### config.mk
export PLATFORM = ihp-sg13g2
export DESIGN_NAME = vc_distributor
export DESIGN_NICKNAME = d
export VERILOG_FILES = /design/src/rtl/vc_distributor.sv
export SDC_FILE = /design/constraint.sdc
export NUM_CORES = 1
export LEC_CHECK = 0
export BUFFER_PORTS_ARGS = -buffer_cell sg13g2_buf_2
export CORE_MARGIN = 17
export CORE_UTILIZATION = 25
export CTS_CLUSTER_SIZE = 4
export DETAILED_ROUTE_END_ITERATION = 12
export SYNTH_ARGS = -nofsm -noshare
export SYNTH_HDL_FRONTEND = slang
export SYNTH_SLANG_ARGS = --single-unit
### constraint.sdc
create_clock -name clk -period 1.4 [get_ports clk]
set_input_delay 0.07 -clock clk [delete_from_list [all_inputs] [get_ports clk]]
set_output_delay 0.07 -clock clk [all_outputs]
set_load 0.1 [all_outputs]
### src/rtl/vc_distributor.sv
// vc_distributor: buffers arbiter words in a small in-order FIFO and hands
// each one to the destination FIFO of its virtual channel, applying
// head-of-line blocking, almost-full backpressure and a sticky drop flag.
module vc_distributor #(
    parameter int DEPTH     = 4,
    parameter int AF_THRESH = 3
) (
    input  logic       clk,
    input  logic       reset_L,
    input  logic [4:0] data_in,
    input  logic       valid_in,
    input  logic       fullVC0,
    input  logic       fullVC1,
    output logic       pause,
    output logic       pushVC0,
    output logic       pushVC1,
    output logic [3:0] dataOut_VC0,
    output logic [3:0] dataOut_VC1,
    output logic [7:0] count_VC0,
    output logic [7:0] count_VC1,
    output logic       overflow,
    output logic       idle
);

    localparam int PW = (DEPTH > 1) ? $clog2(DEPTH) : 1;
    localparam int OW = $clog2(DEPTH + 1);

    typedef enum logic [1:0] {
        IDLE,
        ACTIVE,
        STALL
    } state_t;

    state_t state, next_state;

    logic [4:0]    buffer [DEPTH];
    logic [PW-1:0] rd_ptr, wr_ptr;
    logic [OW-1:0] occupancy, next_occupancy;
    logic [4:0]    head;
    logic          head_full;
    logic          wr_en;
    logic          pop_en;
    logic          drop;

    // Pointers step through 0..DEPTH-1 and wrap, so DEPTH need not be a power of two.
    function automatic logic [PW-1:0] next_ptr(input logic [PW-1:0] ptr);
        if (ptr == PW'(DEPTH - 1)) begin
            return '0;
        end
        return ptr + PW'(1);
    endfunction

    // Write/pop/drop decisions; the head's full flag is looked at live this cycle.
    always_comb begin
        head           = buffer[rd_ptr];
        head_full      = head[4] ? fullVC1 : fullVC0;
        wr_en          = valid_in && (occupancy < OW'(DEPTH));
        drop           = valid_in && (occupancy == OW'(DEPTH));
        pop_en         = (occupancy != '0) && !head_full;
        next_occupancy = occupancy + OW'(wr_en) - OW'(pop_en);
    end

    // Holding buffer storage, pointers and occupancy.
    always_ff @(posedge clk or negedge reset_L) begin
        if (!reset_L) begin
            for (int i = 0; i < DEPTH; i++) begin
                buffer[i] <= '0;
            end
            rd_ptr    <= '0;
            wr_ptr    <= '0;
            occupancy <= '0;
        end else begin
            if (wr_en) begin
                buffer[wr_ptr] <= data_in;
                wr_ptr         <= next_ptr(wr_ptr);
            end
            if (pop_en) begin
                rd_ptr <= next_ptr(rd_ptr);
            end
            occupancy <= next_occupancy;
        end
    end

    // Registered push strobes, payloads, counters, backpressure and drop flag.
    always_ff @(posedge clk or negedge reset_L) begin
        if (!reset_L) begin
            pause       <= 1'b0;
            pushVC0     <= 1'b0;
            pushVC1     <= 1'b0;
            dataOut_VC0 <= '0;
            dataOut_VC1 <= '0;
            count_VC0   <= '0;
            count_VC1   <= '0;
            overflow    <= 1'b0;
        end else begin
            pause   <= (int'(next_occupancy) >= AF_THRESH);
            pushVC0 <= pop_en && !head[4];
            pushVC1 <= pop_en && head[4];
            if (pop_en && !head[4]) begin
                dataOut_VC0 <= head[3:0];
                count_VC0   <= count_VC0 + 8'd1;
            end
            if (pop_en && head[4]) begin
                dataOut_VC1 <= head[3:0];
                count_VC1   <= count_VC1 + 8'd1;
            end
            if (drop) begin
                overflow <= 1'b1;
            end
        end
    end

    // FSM state register.
    always_ff @(posedge clk or negedge reset_L) begin
        if (!reset_L) begin
            state <= IDLE;
        end else begin
            state <= next_state;
        end
    end

    // FSM next state: empty -> IDLE, blocked head -> STALL, otherwise ACTIVE.
    always_comb begin
        next_state = state;
        case (state)
            IDLE: begin
                if (wr_en) begin
                    next_state = ACTIVE;
                end
            end
            ACTIVE, STALL: begin
                if (pop_en && (occupancy == OW'(1)) && !wr_en) begin
                    next_state = IDLE;
                end else if ((occupancy != '0) && head_full) begin
                    next_state = STALL;
                end else if (occupancy != '0) begin
                    next_state = ACTIVE;
                end
            end
            default: next_state = IDLE;
        endcase
    end

    assign idle = (state == IDLE) && !pushVC0 && !pushVC1;

endmodule

### ihp-sg13g2_excerpts/config.mk
# From ihp-sg13g2/config.mk (excerpt)
# The design's config.mk overrides what is set with ?=.
export DONT_USE_CELLS += \
sg13g2_lgcp_1 \
sg13g2_sighold \
sg13g2_slgcp_1 \
sg13g2_dfrbp_2
export IO_PLACER_V ?= Metal2
export IO_PLACER_H ?= Metal3
export MIN_ROUTING_LAYER    ?= Metal2
export MAX_ROUTING_LAYER    ?= Metal5
### ihp-sg13g2_excerpts/tech.lef
# From ihp-sg13g2/lef/sg13g2_tech.lef (excerpt)
LAYER Metal1
  TYPE ROUTING ;
  DIRECTION HORIZONTAL ;
  PITCH 0.42 ;
  WIDTH 0.16 ;
END Metal1
LAYER Metal2
  TYPE ROUTING ;
  DIRECTION VERTICAL ;
  PITCH 0.48 ;
  WIDTH 0.20 ;
END Metal2
LAYER Metal3
  TYPE ROUTING ;
  DIRECTION HORIZONTAL ;
  PITCH 0.42 ;
  WIDTH 0.20 ;
END Metal3
LAYER Metal4
  TYPE ROUTING ;
  DIRECTION VERTICAL ;
  PITCH 0.48 ;
  WIDTH 0.20 ;
END Metal4
LAYER Metal5
  TYPE ROUTING ;
  DIRECTION HORIZONTAL ;
  PITCH 0.42 ;
  WIDTH 0.20 ;
END Metal5
# From ihp-sg13g2/lef/sg13g2_stdcell.lef (excerpt)
SITE CoreSite
  CLASS CORE ;
  SIZE 0.48 BY 3.78 ;
END CoreSite
### ihp-sg13g2_excerpts/setRC.tcl
# From ihp-sg13g2/setRC.tcl (excerpt)
# Resistance in kohm and capacitance in pF, per um of wire. Final timing uses extracted values instead.
set_layer_rc -layer Metal2 -resistance 2.53519E-03 -capacitance 1.69121E-04
set_layer_rc -layer Metal3 -resistance 1.54329E-03 -capacitance 1.82832E-04
set_layer_rc -layer Metal4 -resistance 6.31424E-04 -capacitance 1.66454E-04
set_layer_rc -layer Metal5 -resistance 6.84051E-04 -capacitance 8.57431E-05
set_wire_rc -signal -resistance 2.07259E-03 -capacitance 1.73072E-04
set_wire_rc -clock -resistance 2.48603E-03 -capacitance 1.44812E-04
### ihp-sg13g2_excerpts/cells.lib
/* Excerpt of the cell library that the flow read, with its values unchanged. It holds, for a
   selection of cell families, the type with the most total area after synthesis of run 1. Some
   cells of the worst setup path after layout of run 1 are included. Some of that path's arcs have
   their delay table, with only the index points near the path's slews and loads. Of an arc's
   conditions, only those that set its delay on the path are kept. Other cells, attributes and
   tables are omitted. */
/* ihp-sg13g2/lib/sg13g2_stdcell_typ_1p20V_25C.lib */
library (sg13g2_stdcell_typ_1p20V_25C) {
  delay_model : table_lookup;
  capacitive_load_unit (1,pf);
  leakage_power_unit : "1pW";
  time_unit : "1ns";
  voltage_unit : "1V";
  input_threshold_pct_fall : 50;
  input_threshold_pct_rise : 50;
  nom_temperature : 25;
  nom_voltage : 1.2;
  output_threshold_pct_fall : 50;
  output_threshold_pct_rise : 50;
  slew_lower_threshold_pct_fall : 20;
  slew_lower_threshold_pct_rise : 20;
  slew_upper_threshold_pct_fall : 80;
  slew_upper_threshold_pct_rise : 80;
  operating_conditions (sg13g2_stdcell_typ_1p20V_25C) {
    process : 1;
    temperature : 25;
    voltage : 1.2;
  }
  lu_table_template (TIMING_DELAY_7x7ds1) {
    variable_1 : input_net_transition;
    variable_2 : total_output_net_capacitance;
  }
  cell (sg13g2_and4_2) {
    area : 16.3296;
    pin (X) {
      direction : "output";
      function : "(A*B*C*D)";
      max_capacitance : 0.6;
      timing () {
        related_pin : "D";
        timing_sense : positive_unate;
        timing_type : combinational;
        cell_rise (TIMING_DELAY_7x7ds1) {
          index_1 ("0.0186, 0.0966, 0.174");
          index_2 ("0.001, 0.0468");
          values ( \
            "0.16799, 0.266941", \
            "0.1966, 0.295924", \
            "0.218312, 0.318436" \
          );
        }
      }
    }
    pin (A) {
      direction : "input";
      capacitance : 0.00237367;
    }
    pin (B) {
      direction : "input";
      capacitance : 0.00249258;
    }
    pin (C) {
      direction : "input";
      capacitance : 0.00249039;
    }
    pin (D) {
      direction : "input";
      capacitance : 0.0024971;
    }
  }
  cell (sg13g2_buf_16) {
    area : 45.36;
    cell_leakage_power : 1385.39;
    pin (X) {
      direction : "output";
      function : "A";
      max_capacitance : 4.8;
    }
    pin (A) {
      direction : "input";
      capacitance : 0.0170499;
    }
  }
  cell (sg13g2_dfrbpq_1) {
    area : 48.9888;
    cell_leakage_power : 510.516;
    pin (Q) {
      direction : "output";
      function : "IQ";
      max_capacitance : 0.3;
    }
    pin (CLK) {
      direction : "input";
      capacitance : 0.00276968;
    }
    pin (D) {
      direction : "input";
      capacitance : 0.00141962;
    }
    pin (RESET_B) {
      direction : "input";
      capacitance : 0.00508666;
    }
    ff (IQ,IQN) {
      clear : "RESET_B'";
      clocked_on : "CLK";
      next_state : "D";
    }
  }
  cell (sg13g2_dfrbpq_2) {
    area : 50.8032;
    pin (Q) {
      direction : "output";
      function : "IQ";
      max_capacitance : 0.6;
      timing () {
        related_pin : "CLK";
        timing_sense : non_unate;
        timing_type : rising_edge;
        cell_rise (TIMING_DELAY_7x7ds1) {
          index_1 ("0.0186, 0.0966");
          index_2 ("0.001, 0.0468");
          values ( \
            "0.167479, 0.239245", \
            "0.205028, 0.276785" \
          );
        }
      }
    }
    pin (CLK) {
      direction : "input";
      capacitance : 0.00277906;
    }
    pin (D) {
      direction : "input";
      capacitance : 0.00142328;
    }
    pin (RESET_B) {
      direction : "input";
      capacitance : 0.00513072;
    }
    ff (IQ,IQN) {
      clear : "RESET_B'";
      clocked_on : "CLK";
      next_state : "D";
    }
  }
  cell (sg13g2_mux2_1) {
    area : 18.144;
    cell_leakage_power : 246.339;
    pin (X) {
      direction : "output";
      function : "(!S*A0)+(S*A1)";
      max_capacitance : 0.3;
    }
    pin (A0) {
      direction : "input";
      capacitance : 0.00278055;
    }
    pin (A1) {
      direction : "input";
      capacitance : 0.00288461;
    }
    pin (S) {
      direction : "input";
      capacitance : 0.00505031;
    }
  }
  cell (sg13g2_mux4_1) {
    area : 38.1024;
    pin (X) {
      direction : "output";
      function : "(A0*(!S0*!S1))+(A1*(S0*!S1))+(A2*(!S0*S1))+(A3*(S0*S1))";
      max_capacitance : 0.3;
      timing () {
        related_pin : "S0";
        timing_sense : negative_unate;
        timing_type : combinational;
        when : "(A2 * !A3 * S1)";
        cell_fall (TIMING_DELAY_7x7ds1) {
          index_1 ("0.0186, 0.0966");
          index_2 ("0.001, 0.0234, 0.039");
          values ( \
            "0.194835, 0.275779, 0.316005", \
            "0.234428, 0.315231, 0.355565" \
          );
        }
      }
    }
    pin (A0) {
      direction : "input";
      capacitance : 0.0027824;
    }
    pin (A1) {
      direction : "input";
      capacitance : 0.00275974;
    }
    pin (A2) {
      direction : "input";
      capacitance : 0.00278105;
    }
    pin (A3) {
      direction : "input";
      capacitance : 0.00284281;
    }
    pin (S0) {
      direction : "input";
      capacitance : 0.00824878;
    }
    pin (S1) {
      direction : "input";
      capacitance : 0.00501805;
    }
  }
  cell (sg13g2_nand2_1) {
    area : 7.2576;
    cell_leakage_power : 81.2456;
    pin (Y) {
      direction : "output";
      function : "!(A*B)";
      max_capacitance : 0.3;
    }
    pin (A) {
      direction : "input";
      capacitance : 0.00288593;
    }
    pin (B) {
      direction : "input";
      capacitance : 0.00297812;
    }
  }
  cell (sg13g2_nand4_1) {
    area : 10.8864;
    pin (Y) {
      direction : "output";
      function : "!(A*B*C*D)";
      max_capacitance : 0.3;
      timing () {
        related_pin : "D";
        timing_sense : negative_unate;
        timing_type : combinational;
        cell_fall (TIMING_DELAY_7x7ds1) {
          index_1 ("0.0186, 0.0966, 0.174");
          index_2 ("0.001, 0.0234, 0.039");
          values ( \
            "0.0829563, 0.26089, 0.383439", \
            "0.108794, 0.289985, 0.412895", \
            "0.1265, 0.313436, 0.436884" \
          );
        }
      }
    }
    pin (A) {
      direction : "input";
      capacitance : 0.00287103;
    }
    pin (B) {
      direction : "input";
      capacitance : 0.00301034;
    }
    pin (C) {
      direction : "input";
      capacitance : 0.00302907;
    }
    pin (D) {
      direction : "input";
      capacitance : 0.00299934;
    }
  }
  cell (sg13g2_nor3_2) {
    area : 16.3296;
    pin (Y) {
      direction : "output";
      function : "!(A+B+C)";
      max_capacitance : 0.6;
      timing () {
        related_pin : "A";
        timing_sense : negative_unate;
        timing_type : combinational;
        cell_rise (TIMING_DELAY_7x7ds1) {
          index_1 ("0.0186, 0.0966");
          index_2 ("0.001, 0.0468");
          values ( \
            "0.0698204, 0.274513", \
            "0.0948904, 0.301871" \
          );
        }
      }
    }
    pin (A) {
      direction : "input";
      capacitance : 0.00575969;
    }
    pin (B) {
      direction : "input";
      capacitance : 0.0057518;
    }
    pin (C) {
      direction : "input";
      capacitance : 0.00557185;
    }
  }
  cell (sg13g2_xnor2_1) {
    area : 14.5152;
    cell_leakage_power : 194.767;
    pin (Y) {
      direction : "output";
      function : "!(A^B)";
      max_capacitance : 0.3;
      timing () {
        related_pin : "B";
        timing_sense : positive_unate;
        timing_type : combinational;
        when : "A";
        cell_fall (TIMING_DELAY_7x7ds1) {
          index_1 ("0.0186, 0.0966, 0.174, 0.3294");
          index_2 ("0.001, 0.0234, 0.039");
          values ( \
            "0.0719399, 0.16319, 0.226812", \
            "0.103958, 0.197621, 0.261463", \
            "0.124748, 0.219568, 0.283388", \
            "0.154555, 0.252014, 0.315671" \
          );
        }
      }
    }
    pin (A) {
      direction : "input";
      capacitance : 0.00562179;
    }
    pin (B) {
      direction : "input";
      capacitance : 0.00508831;
    }
  }
}
# == After elaboration in Yosys (flattened, before gate mapping) ==
# Index checks and enable logic that the tools add are counted.
# totals
ff_bits,57
elab_cells,77
in_bits,10
romBits,0
n_memories,0
latchBits,0
ram_bits,0
# op_classes
reduce_logical,20
n_lt_le_gt_ge,5
shifts,0
n_addsub,6
n_eq_ne,8
bitwise_logic,2
n_div,0
mul,0
n_mux,20
# ops
operator,n
bitwise mux 20 bit,1
adder 8 x 1 -> 8 bit (second input constant),2
two-way mux 2 bit,8
two-way mux 5 bit,3
logical AND 1 bit,11
binary-select mux 5 bit (select 2 bit),1
demux 5 bit (select 2 bit),1
equality test 2 bit (second input constant),3
>= comparator 3 bit (second input constant),2
inverter 2 -> 3 bit,2
zero test 1 bit,5
two-way mux 1 bit,5
adder 2 x 1 -> 2 bit (second input constant),2
!= test 4 bit (second input constant),1
one-hot mux 2 bit (2 select lines),1
adder 3 x 1 -> 3 bit,1
equality test 3 x 1 -> 1 bit (second input constant),1
equality test 3 bit (second input constant),1
>= comparator 3 x 2 -> 1 bit (second input constant),1
< comparator 3 x 1 -> 1 bit (second input constant),1
< comparator 3 bit (second input constant),1
nonzero test 3 bit,1
subtractor 3 x 1 -> 3 bit,1
equality test 2 x 1 -> 1 bit (second input constant),1
4 further kinds,4

# == Logic depth before layout (Yosys ltp) ==
# Gate-level depths: netlist of run 1.
# depth
word_depth,11
ltp_mapped,7
depth_no_buf,5

# == Worst setup path after synthesis of run 1 ==
# OpenSTA, ideal clock, no wires.
# synth_timing
kind,register to output
startpoint,register pushVC0
endpoint,output idle
required_ns,1.330
path_slack_ns,-0.413
stages_incl_launch_ff,2
path_buffers,0
arrival_time_ns,1.743
path_cell_list,dfrbpq_1 nor4_1
# synth_via
elab_chain_cells,3
# synth_lines
element,line_no,rtl
"start, declared",15,"output logic pushVC0,"
"start signal, assigned",97,pushVC0 <= pop_en && !head[4];
zero test 1 bit,144,assign idle = (state == IDLE) && !pushVC0 && !pushVC1;
logical AND 1 bit (2 in series),144,
"end, declared",22,output logic idle
# No other way between the ends.

# == Worst setup path in the final report of run 1 ==
# layout_timing
startpoint,register rd_ptr[0]
endpoint,register count_VC0[7]
# layout_via
elab_chain_cells,8
# layout_lines
element,line_no,rtl
"start, declared",37,"logic [PW-1:0] rd_ptr, wr_ptr;"
"start signal, assigned",78,rd_ptr <= next_ptr(rd_ptr);
inverter 2 -> 3 bit (implied by the code) *,55,head = buffer[rd_ptr];
binary-select mux 5 bit (select 2 bit) *,55,
two-way mux 5 bit (implied by the code) * (2 in series),55,
two-way mux 1 bit,56,head_full = head[4] ? fullVC1 : fullVC0;
zero test 1 bit,59,pop_en = (occupancy != '0) && !head_full;
logical AND 1 bit,59,
logical AND 1 bit *,99,if (pop_en && !head[4]) begin
"end signal, assigned",101,count_VC0 <= count_VC0 + 8'd1;
"end, declared",19,"output logic [7:0] count_VC0,"
# Mark *: on every way between the ends. The rest lies on a longest branch, timed or not. The select of a mux whose other input is x is not followed.
# A chain may end at the register's enable or synchronous reset.

# == The excerpt's cells in the synthesized netlist of run 1 ==
# synth_cell_usage
lib_cell,n,area_um2
dfrbpq_1,57,2792.4
mux2_1,24,435.5
xnor2_1,16,232.2
mux4_1,5,190.5
nand2_1,13,94.3
buf_16,1,45.4
nand4_1,3,32.7
and4_2,1,16.3
nor3_2,1,16.3
types not in the excerpt (21),57,615.1
total,178,4470.7

# == Slew, load and delay along the final worst setup path of run 1 ==
# With extracted wires. A load is pins plus wire; the timer also models wire resistance, so a delay can differ from the table's value at that load.
# layout_launch
kind,register to register
launch_clock_arrival_ns,0.3270
# layout_arcs
lib_cell,arc,edges,wire_delay_in_ns,input_slew_ns,fanout,load_cap_pF,arc_delay_ns,out_arrival_ns
dfrbpq_2,CLK -> Q,rise -> rise,0.0000,0.0321,2,0.0156,0.1968,0.5238
mux4_1,S0 -> X,rise -> fall,0.0002,0.0447,3,0.0177,0.2682,0.7921
nor3_2,A -> Y,fall -> rise,0.0003,0.0852,2,0.0095,0.1296,0.9220
and4_2,D -> X,rise -> rise,0.0001,0.1011,5,0.0204,0.2398,1.1619
nand4_1,D -> Y,rise -> fall,0.0002,0.0743,1,0.0058,0.1397,1.3019
xnor2_1,B -> Y,fall -> fall,0.0000,0.1082,1,0.0044,0.1214,1.4233
# layout_capture
arrival_time_ns,1.4234
required_ns,1.6063
path_slack_ns,0.1829

==> results of run 1 <==
-- per-stage QoR --
stage	setup TNS [ps]	hold WS (ps)	util, %
2_1_floorplan	-23.1	167	-
3_3_place_gp	0	272	28.7
3_5_place_dp	0	275	28.7
4_1_cts	0	83.9	32.2
5_1_grt	0	81.9	32.2
6_report	0	80.8	32.2
-- registers in the layout (all words and copies together), names as in the netlist --
signal and count:
pushVC1 1, dataOut_VC0 4, pause 1, buffer 20
overflow 1, occupancy 3, count_VC0 8, count_VC1 8
wr_ptr 2, rd_ptr 2, state 2, dataOut_VC1 4
pushVC0 1
-- cell usage in the layout (no fill, tap or decap), types with 4 or more instances in the layout --
master,Yosys,layout
buf_1,2,30
buf_2,1,39
buf_8,0,16
dfrbpq_1,57,56
dlygate4sd3_1,0,7
inv_1,4,11
mux2_1,24,24
mux2_2,5,5
mux4_1,5,5
nand2_1,13,13
nand3_1,8,8
nor2_1,5,5
nor3_1,4,4
xnor2_1,16,16
xor2_1,6,6
-- Yosys cell counts (2+ instances only) --
cell type  instances  share of area (%)
a21o_1             2               0.57
a21oi_1            2               0.41
and2_1             3               0.61
buf_1              2               0.32
dfrbpq_1          57                 62
inv_1              4               0.49
mux2_1            24                9.7
mux2_2             5                2.2
mux4_1             5                4.3
nand2_1           13                2.1
nand2b_1           2               0.41
nand3_1            8                1.6
nand3b_1           2               0.57
nand4_1            3               0.73
nor2_1             5               0.81
nor2b_1            2               0.41
nor3_1             4               0.81
o21ai_1            2               0.41
or3_1              2               0.57
xnor2_1           16                5.2
xor2_1             6                1.9
-- area by class of cell --
type	instances	area [um^2]	share of cell area (%)
clock buffers	25	450	8.14
clock inverters	7	38.1	0.689
inverters	4	21.8	0.394
multi-input cells	113	1600	28.9
flip-flops and latches	57	2790	50.5
repair buffers	68	628	11.4
-- power by group --
part	internal (mW)	switching (mW)
Clock	0.937	0.496
Combinational	1.02	1.75
Sequential	3.25	0.321
Total	5.20	2.57
-- routing by layer --
layer | wire length, um | GRT usage (%)
Metal3 | 3500 | 6.74
Metal5 | 0 | 0
Metal4 | 102 | 0
Metal2 | 3780 | 8.84
-- kinds of logic after synthesis --
| kind of cell | Yosys count | share of synthesized area [%] |
|---|---|---|
| AO/OA/AOI/OAI | 7 | 1.70 |
| XOR/XNOR | 22 | 7.14 |
| buffers and inverters | 8 | 2.03 |
| flip-flops | 57 | 62.5 |
| multiplexers | 34 | 16.2 |
| AND/OR/NAND/NOR | 50 | 10.4 |
-- final timing paths --
path	to	slack, ps	start
min in group asynchronous	buffer[11]$_DFFE_PN0P_	340	reset_L
max reg2reg	count_VC0[7]$_DFFE_PN0P_	180	rd_ptr[0]$_DFFE_PN0P_
min reg2reg	overflow$_DFFE_PN0P_	280	overflow$_DFFE_PN0P_
max	count_VC0[7]$_DFFE_PN0P_	180	rd_ptr[0]$_DFFE_PN0P_
min	count_VC0[3]$_DFFE_PN0P_	80	fullVC0
max in group asynchronous	buffer[10]$_DFFE_PN0P_	650	reset_L
-- tightest hold or removal path, stage by stage --
cell and delay, ps:
buf_2 70, nor3_2 50, and4_2 120, xor2_1 60
==> flow_summary.yaml, run 1 <==
outcome:
  status: "finished, violations left"
  violations: "fanout limit"
global_routing:
  grt_max_degree: 17
  antenna_found_initial: 0
  grt_usage_pct: 3.84
  grt_pass1_vias: 1714
  grt_remaining_overflow: 0
  grt_first_pass_wirelength_um: 11700
clock_network:
  root_buffer: "buf_4"
  cts_tree: "built"
  clkSinkCount: 57
  cts_setup_buffers: 0
  hold_buffers: 7
  clk_pin_slew_ps: 30
  clock_latency_ps: 330
  cts_made_buffers: 17
  post_cts_resized: 0
  clk_path_buf_depth: 2
  htreeDepth: 4
route:
  avgRoutedWirePerCell_um: 27.0
  drc: 0
  ant_nets: 0
  drt_first_pass_iters: 4
  drt_iter0_drc: 69
  wl_um: 7390
  vias: 1548
  viasPerCell: 5.65
die:
  taps: 0
  row_count: 34
  initial_core_util_pct: 26.1
  core_um2: 17100
  die_h_um: 168
  die_area_um2: 28100
  ios: 39
  die_w_um: 168
timing:
  finalSetupViolCount: 0
  final.setup_skew_ps: 5.50
  fanout_violations: 1
  slew_viol_final: 0
  tightestPinTransition_ps: 269
  fin_crit_sh_pct: 86.9
  hold_viol: 0
  setup_slack_ps: 183
  finalCriticalPeriod_ps: 1220
  rsz0062_at_grt: "no"
  fmax_ghz: 0.822
  max_slew_margin_pct: 89.3
worst_setup_path:
  worstPathArrival_ps: 1420
  critical_path.cell_chain: "mux4_1 > nor3_2 > and4_2 > nand4_1 > xnor2_1"
  end_kind: "flop"
  slowest_delay_ps: 270
  critPathRequiredTime_ps: 1610
  crit_buf_inv: 0
  cpLargestDelayFamily: "simple AND/OR/NAND/NOR gates"
  r2r_cells: 5
  path_max_fanout: 5
  cp_slowest_cell: "mux4_1"
  cp.depth: 5
  setup.worst_path.start_class: "flop"
  path_class: "flop to flop"
synth:
  synthCells: 178
  synth.avg_cell_area_um2: 25.1
  ys.flop_type: "dfrbpq_1"
  yosysSeqAreaShare_pct: 62.5
  synth_fp_nets: 188
  ys_seq_elements: 57
  yosys_warnings: 1
  synthesis.area_um2: 4470
  yosysUniqueCellTypes: 30
placed_design:
  pre_cts_ws_ps: 182
  gp_congestion: 0.476
  io_buffers: 38
  dp_hpwl_um: 5570
  place_area_um2: 4930
  placed_cells: 235
cells_and_area:
  diodes: 0
  drive_gt1_share_pct: 23.7
  nFillCells: 1113
  stdcell_area_um2: 5530
  finish.net_count: 271
  synthToLayoutAreaGrowth_pct: 23.7
  fin_cells: 274
flow_run:
  max-cap-violations: 0
power_and_ir_drop:
  vdd_drop_max_mv: 15.2
  power_density_nw_per_um2: 1410
  power_mw: 7.77
  p_leak_nw: 759
worst_hold_path:
  hp-class: "primary input to flop"
  hold_depth: 4
No activity file was read; power rests on OpenSTA's default activity.
==> run 2: changes to the inputs <==
--- a/config.mk
+++ b/config.mk
@@ -10,6 +10,7 @@
 export CORE_UTILIZATION = 25
 export CTS_CLUSTER_SIZE = 4
 export DETAILED_ROUTE_END_ITERATION = 12
+export PLACE_DENSITY_LB_ADDON = 0.12
 export SYNTH_ARGS = -nofsm -noshare
 export SYNTH_HDL_FRONTEND = slang
 export SYNTH_SLANG_ARGS = --single-unit
==> flow_summary.yaml, run 2 (synthesized netlist as in run 1, its figures left out) <==
die:
  core_um2: 17100
  row_count: 34
  ios: 39
  taps: 0
  die_area_um2: 28100
  die_w_um: 168
  initial_core_util_pct: 26.1
  die_h_um: 168
timing:
  setup_slack_ps: 172
  hold_viol: 0
  final.setup_skew_ps: 5.36
  final.setup.tns_ps: 0
  fmax_ghz: 0.814
  holdWs_ps: 82.1
  max_slew_margin_pct: 89.2
  finalCriticalPeriod_ps: 1230
  tightestPinTransition_ps: 272
  fanout_violations: 1
  finalSetupViolCount: 0
  fin_crit_sh_pct: 87.7
  rsz0062_at_grt: "no"
  slew_viol_final: 0
clock_network:
  clkSinkCount: 57
  clock_latency_ps: 330
  cts_made_buffers: 17
  htreeDepth: 4
  root_buffer: "buf_4"
  cts_tree: "built"
  clk_path_buf_depth: 2
  clk_pin_slew_ps: 30
cells_and_area:
  final_cell_mix: "56 x dfrbpq_1, 40 x buf_2, 28 x buf_1, 24 x mux2_1"
  seq_area_um2: 2790
  largest_register_ffs: 20
  fin_cells: 273
  multiInputGateArea_um2: 1600
  drive_gt1_share_pct: 24.2
  largest_register: "buffer"
  nFillCells: 1118
  layout_commonest_cell: "dfrbpq_1"
  finish.net_count: 270
  synthToLayoutAreaGrowth_pct: 23.6
  largestRegisters: "buffer x20, count_VC0 x8, count_VC1 x8"
  diodes: 0
placed_design:
  dp_hpwl_um: 5780
  gp_congestion: 0.456
  placed_cells: 234
  io_buffers: 38
  pre_cts_ws_ps: 154
power_and_ir_drop:
  power_density_nw_per_um2: 1410
  power_mw: 7.81
  p_leak_nw: 758
  vdd_drop_max_mv: 4.99
worst_setup_path:
  cp_slowest_cell: "mux4_1"
  crit_buf_inv: 0
  path_class: "flop to flop"
  setup.worst_path.start_class: "flop"
  critical_path.cell_chain: "mux4_1 > nor3_2 > and4_2 > nand4_1 > xnor2_1"
  path_max_fanout: 5
  slowest_delay_ps: 270
  end_kind: "flop"
  critPathRequiredTime_ps: 1610
  worstPathArrival_ps: 1440
  cpLargestDelayFamily: "simple AND/OR/NAND/NOR gates"
route:
  viasPerCell: 5.82
  dr_wl_metal3_um: 3880
  vias: 1590
  drt_first_pass_iters: 3
  avgRoutedWirePerCell_um: 28.8
  drt_iter0_drc: 74
  wl_um: 7850
  drc: 0
  wl_metal4_um: 29
  drt-metal2-wl_um: 3940
  ant_nets: 0
global_routing:
  grt_usage_pct: 4.12
  grt_remaining_overflow: 0
  grt_pass1_vias: 1827
  antenna_found_initial: 0
  grt_max_degree: 17
  grt_first_pass_wirelength_um: 12600
worst_hold_path:
  hp-class: "primary input to flop"
flow_run:
  max-cap-violations: 0
outcome:
  violations: "fanout limit"
  status: "finished, violations left"
run 2: worst paths after layout:
path / cells after the start / endpoint / startpoint / slack, ps
worst max-delay path: 5 / count_VC0[7]$_DFFE_PN0P_ / rd_ptr[0]$_DFFE_PN0P_ / 170
worst min-delay path: 4 / count_VC0[3]$_DFFE_PN0P_ / fullVC0 / 80
worst max register to register: 5 / count_VC0[7]$_DFFE_PN0P_ / rd_ptr[0]$_DFFE_PN0P_ / 170
worst min register to register: 1 / count_VC1[7]$_DFFE_PN0P_ / count_VC1[7]$_DFFE_PN0P_ / 280
max in group asynchronous: 4 / count_VC1[1]$_DFFE_PN0P_ / reset_L / 600
min in group asynchronous: 2 / buffer[2]$_DFFE_PN0P_ / reset_L / 350
run 2: metrics by stage:
stage,util [%],cell area (um^2)
finish,32.2,5520
CTS,32.2,5520
detailed placement,28.7,4920
global placement,28.7,4920
global route,32.2,5520
floorplan,-,4480
run 2: area by class of cell:
class,instances,share of cell area [%]
clock inverter,7,0.690
clock buffer,25,8.14
inverter,4,0.394
timing repair buffer,67,11.3
multi-input combinational,113,28.9
sequential,57,50.6
run 2: routing by layer:
metal   global-route usage [%]  share of wire [%]
Metal5                       0                  0
Metal4                       0               0.37
Metal3                    7.09                 49
Metal2                    9.66                 50
run 2: worst min-delay path, delay by kind of cell:
family	cells	cell delay, ps
buffers and inverters	1	70
XOR/XNOR	1	50
AND/OR/NAND/NOR	2	180
run 2: what timing repair did:
action,in CTS,in global routing
gates resized for setup,0,0
endpoints found under the hold margin,23,0
hold buffers,7,0
setup buffers,0,0
run 2: where the power goes:
| part | switching [mW] | internal (mW) |
|---|---|---|
| Combinational | 1.76 | 1.02 |
| Clock | 0.517 | 0.938 |
| Sequential | 0.327 | 3.25 |
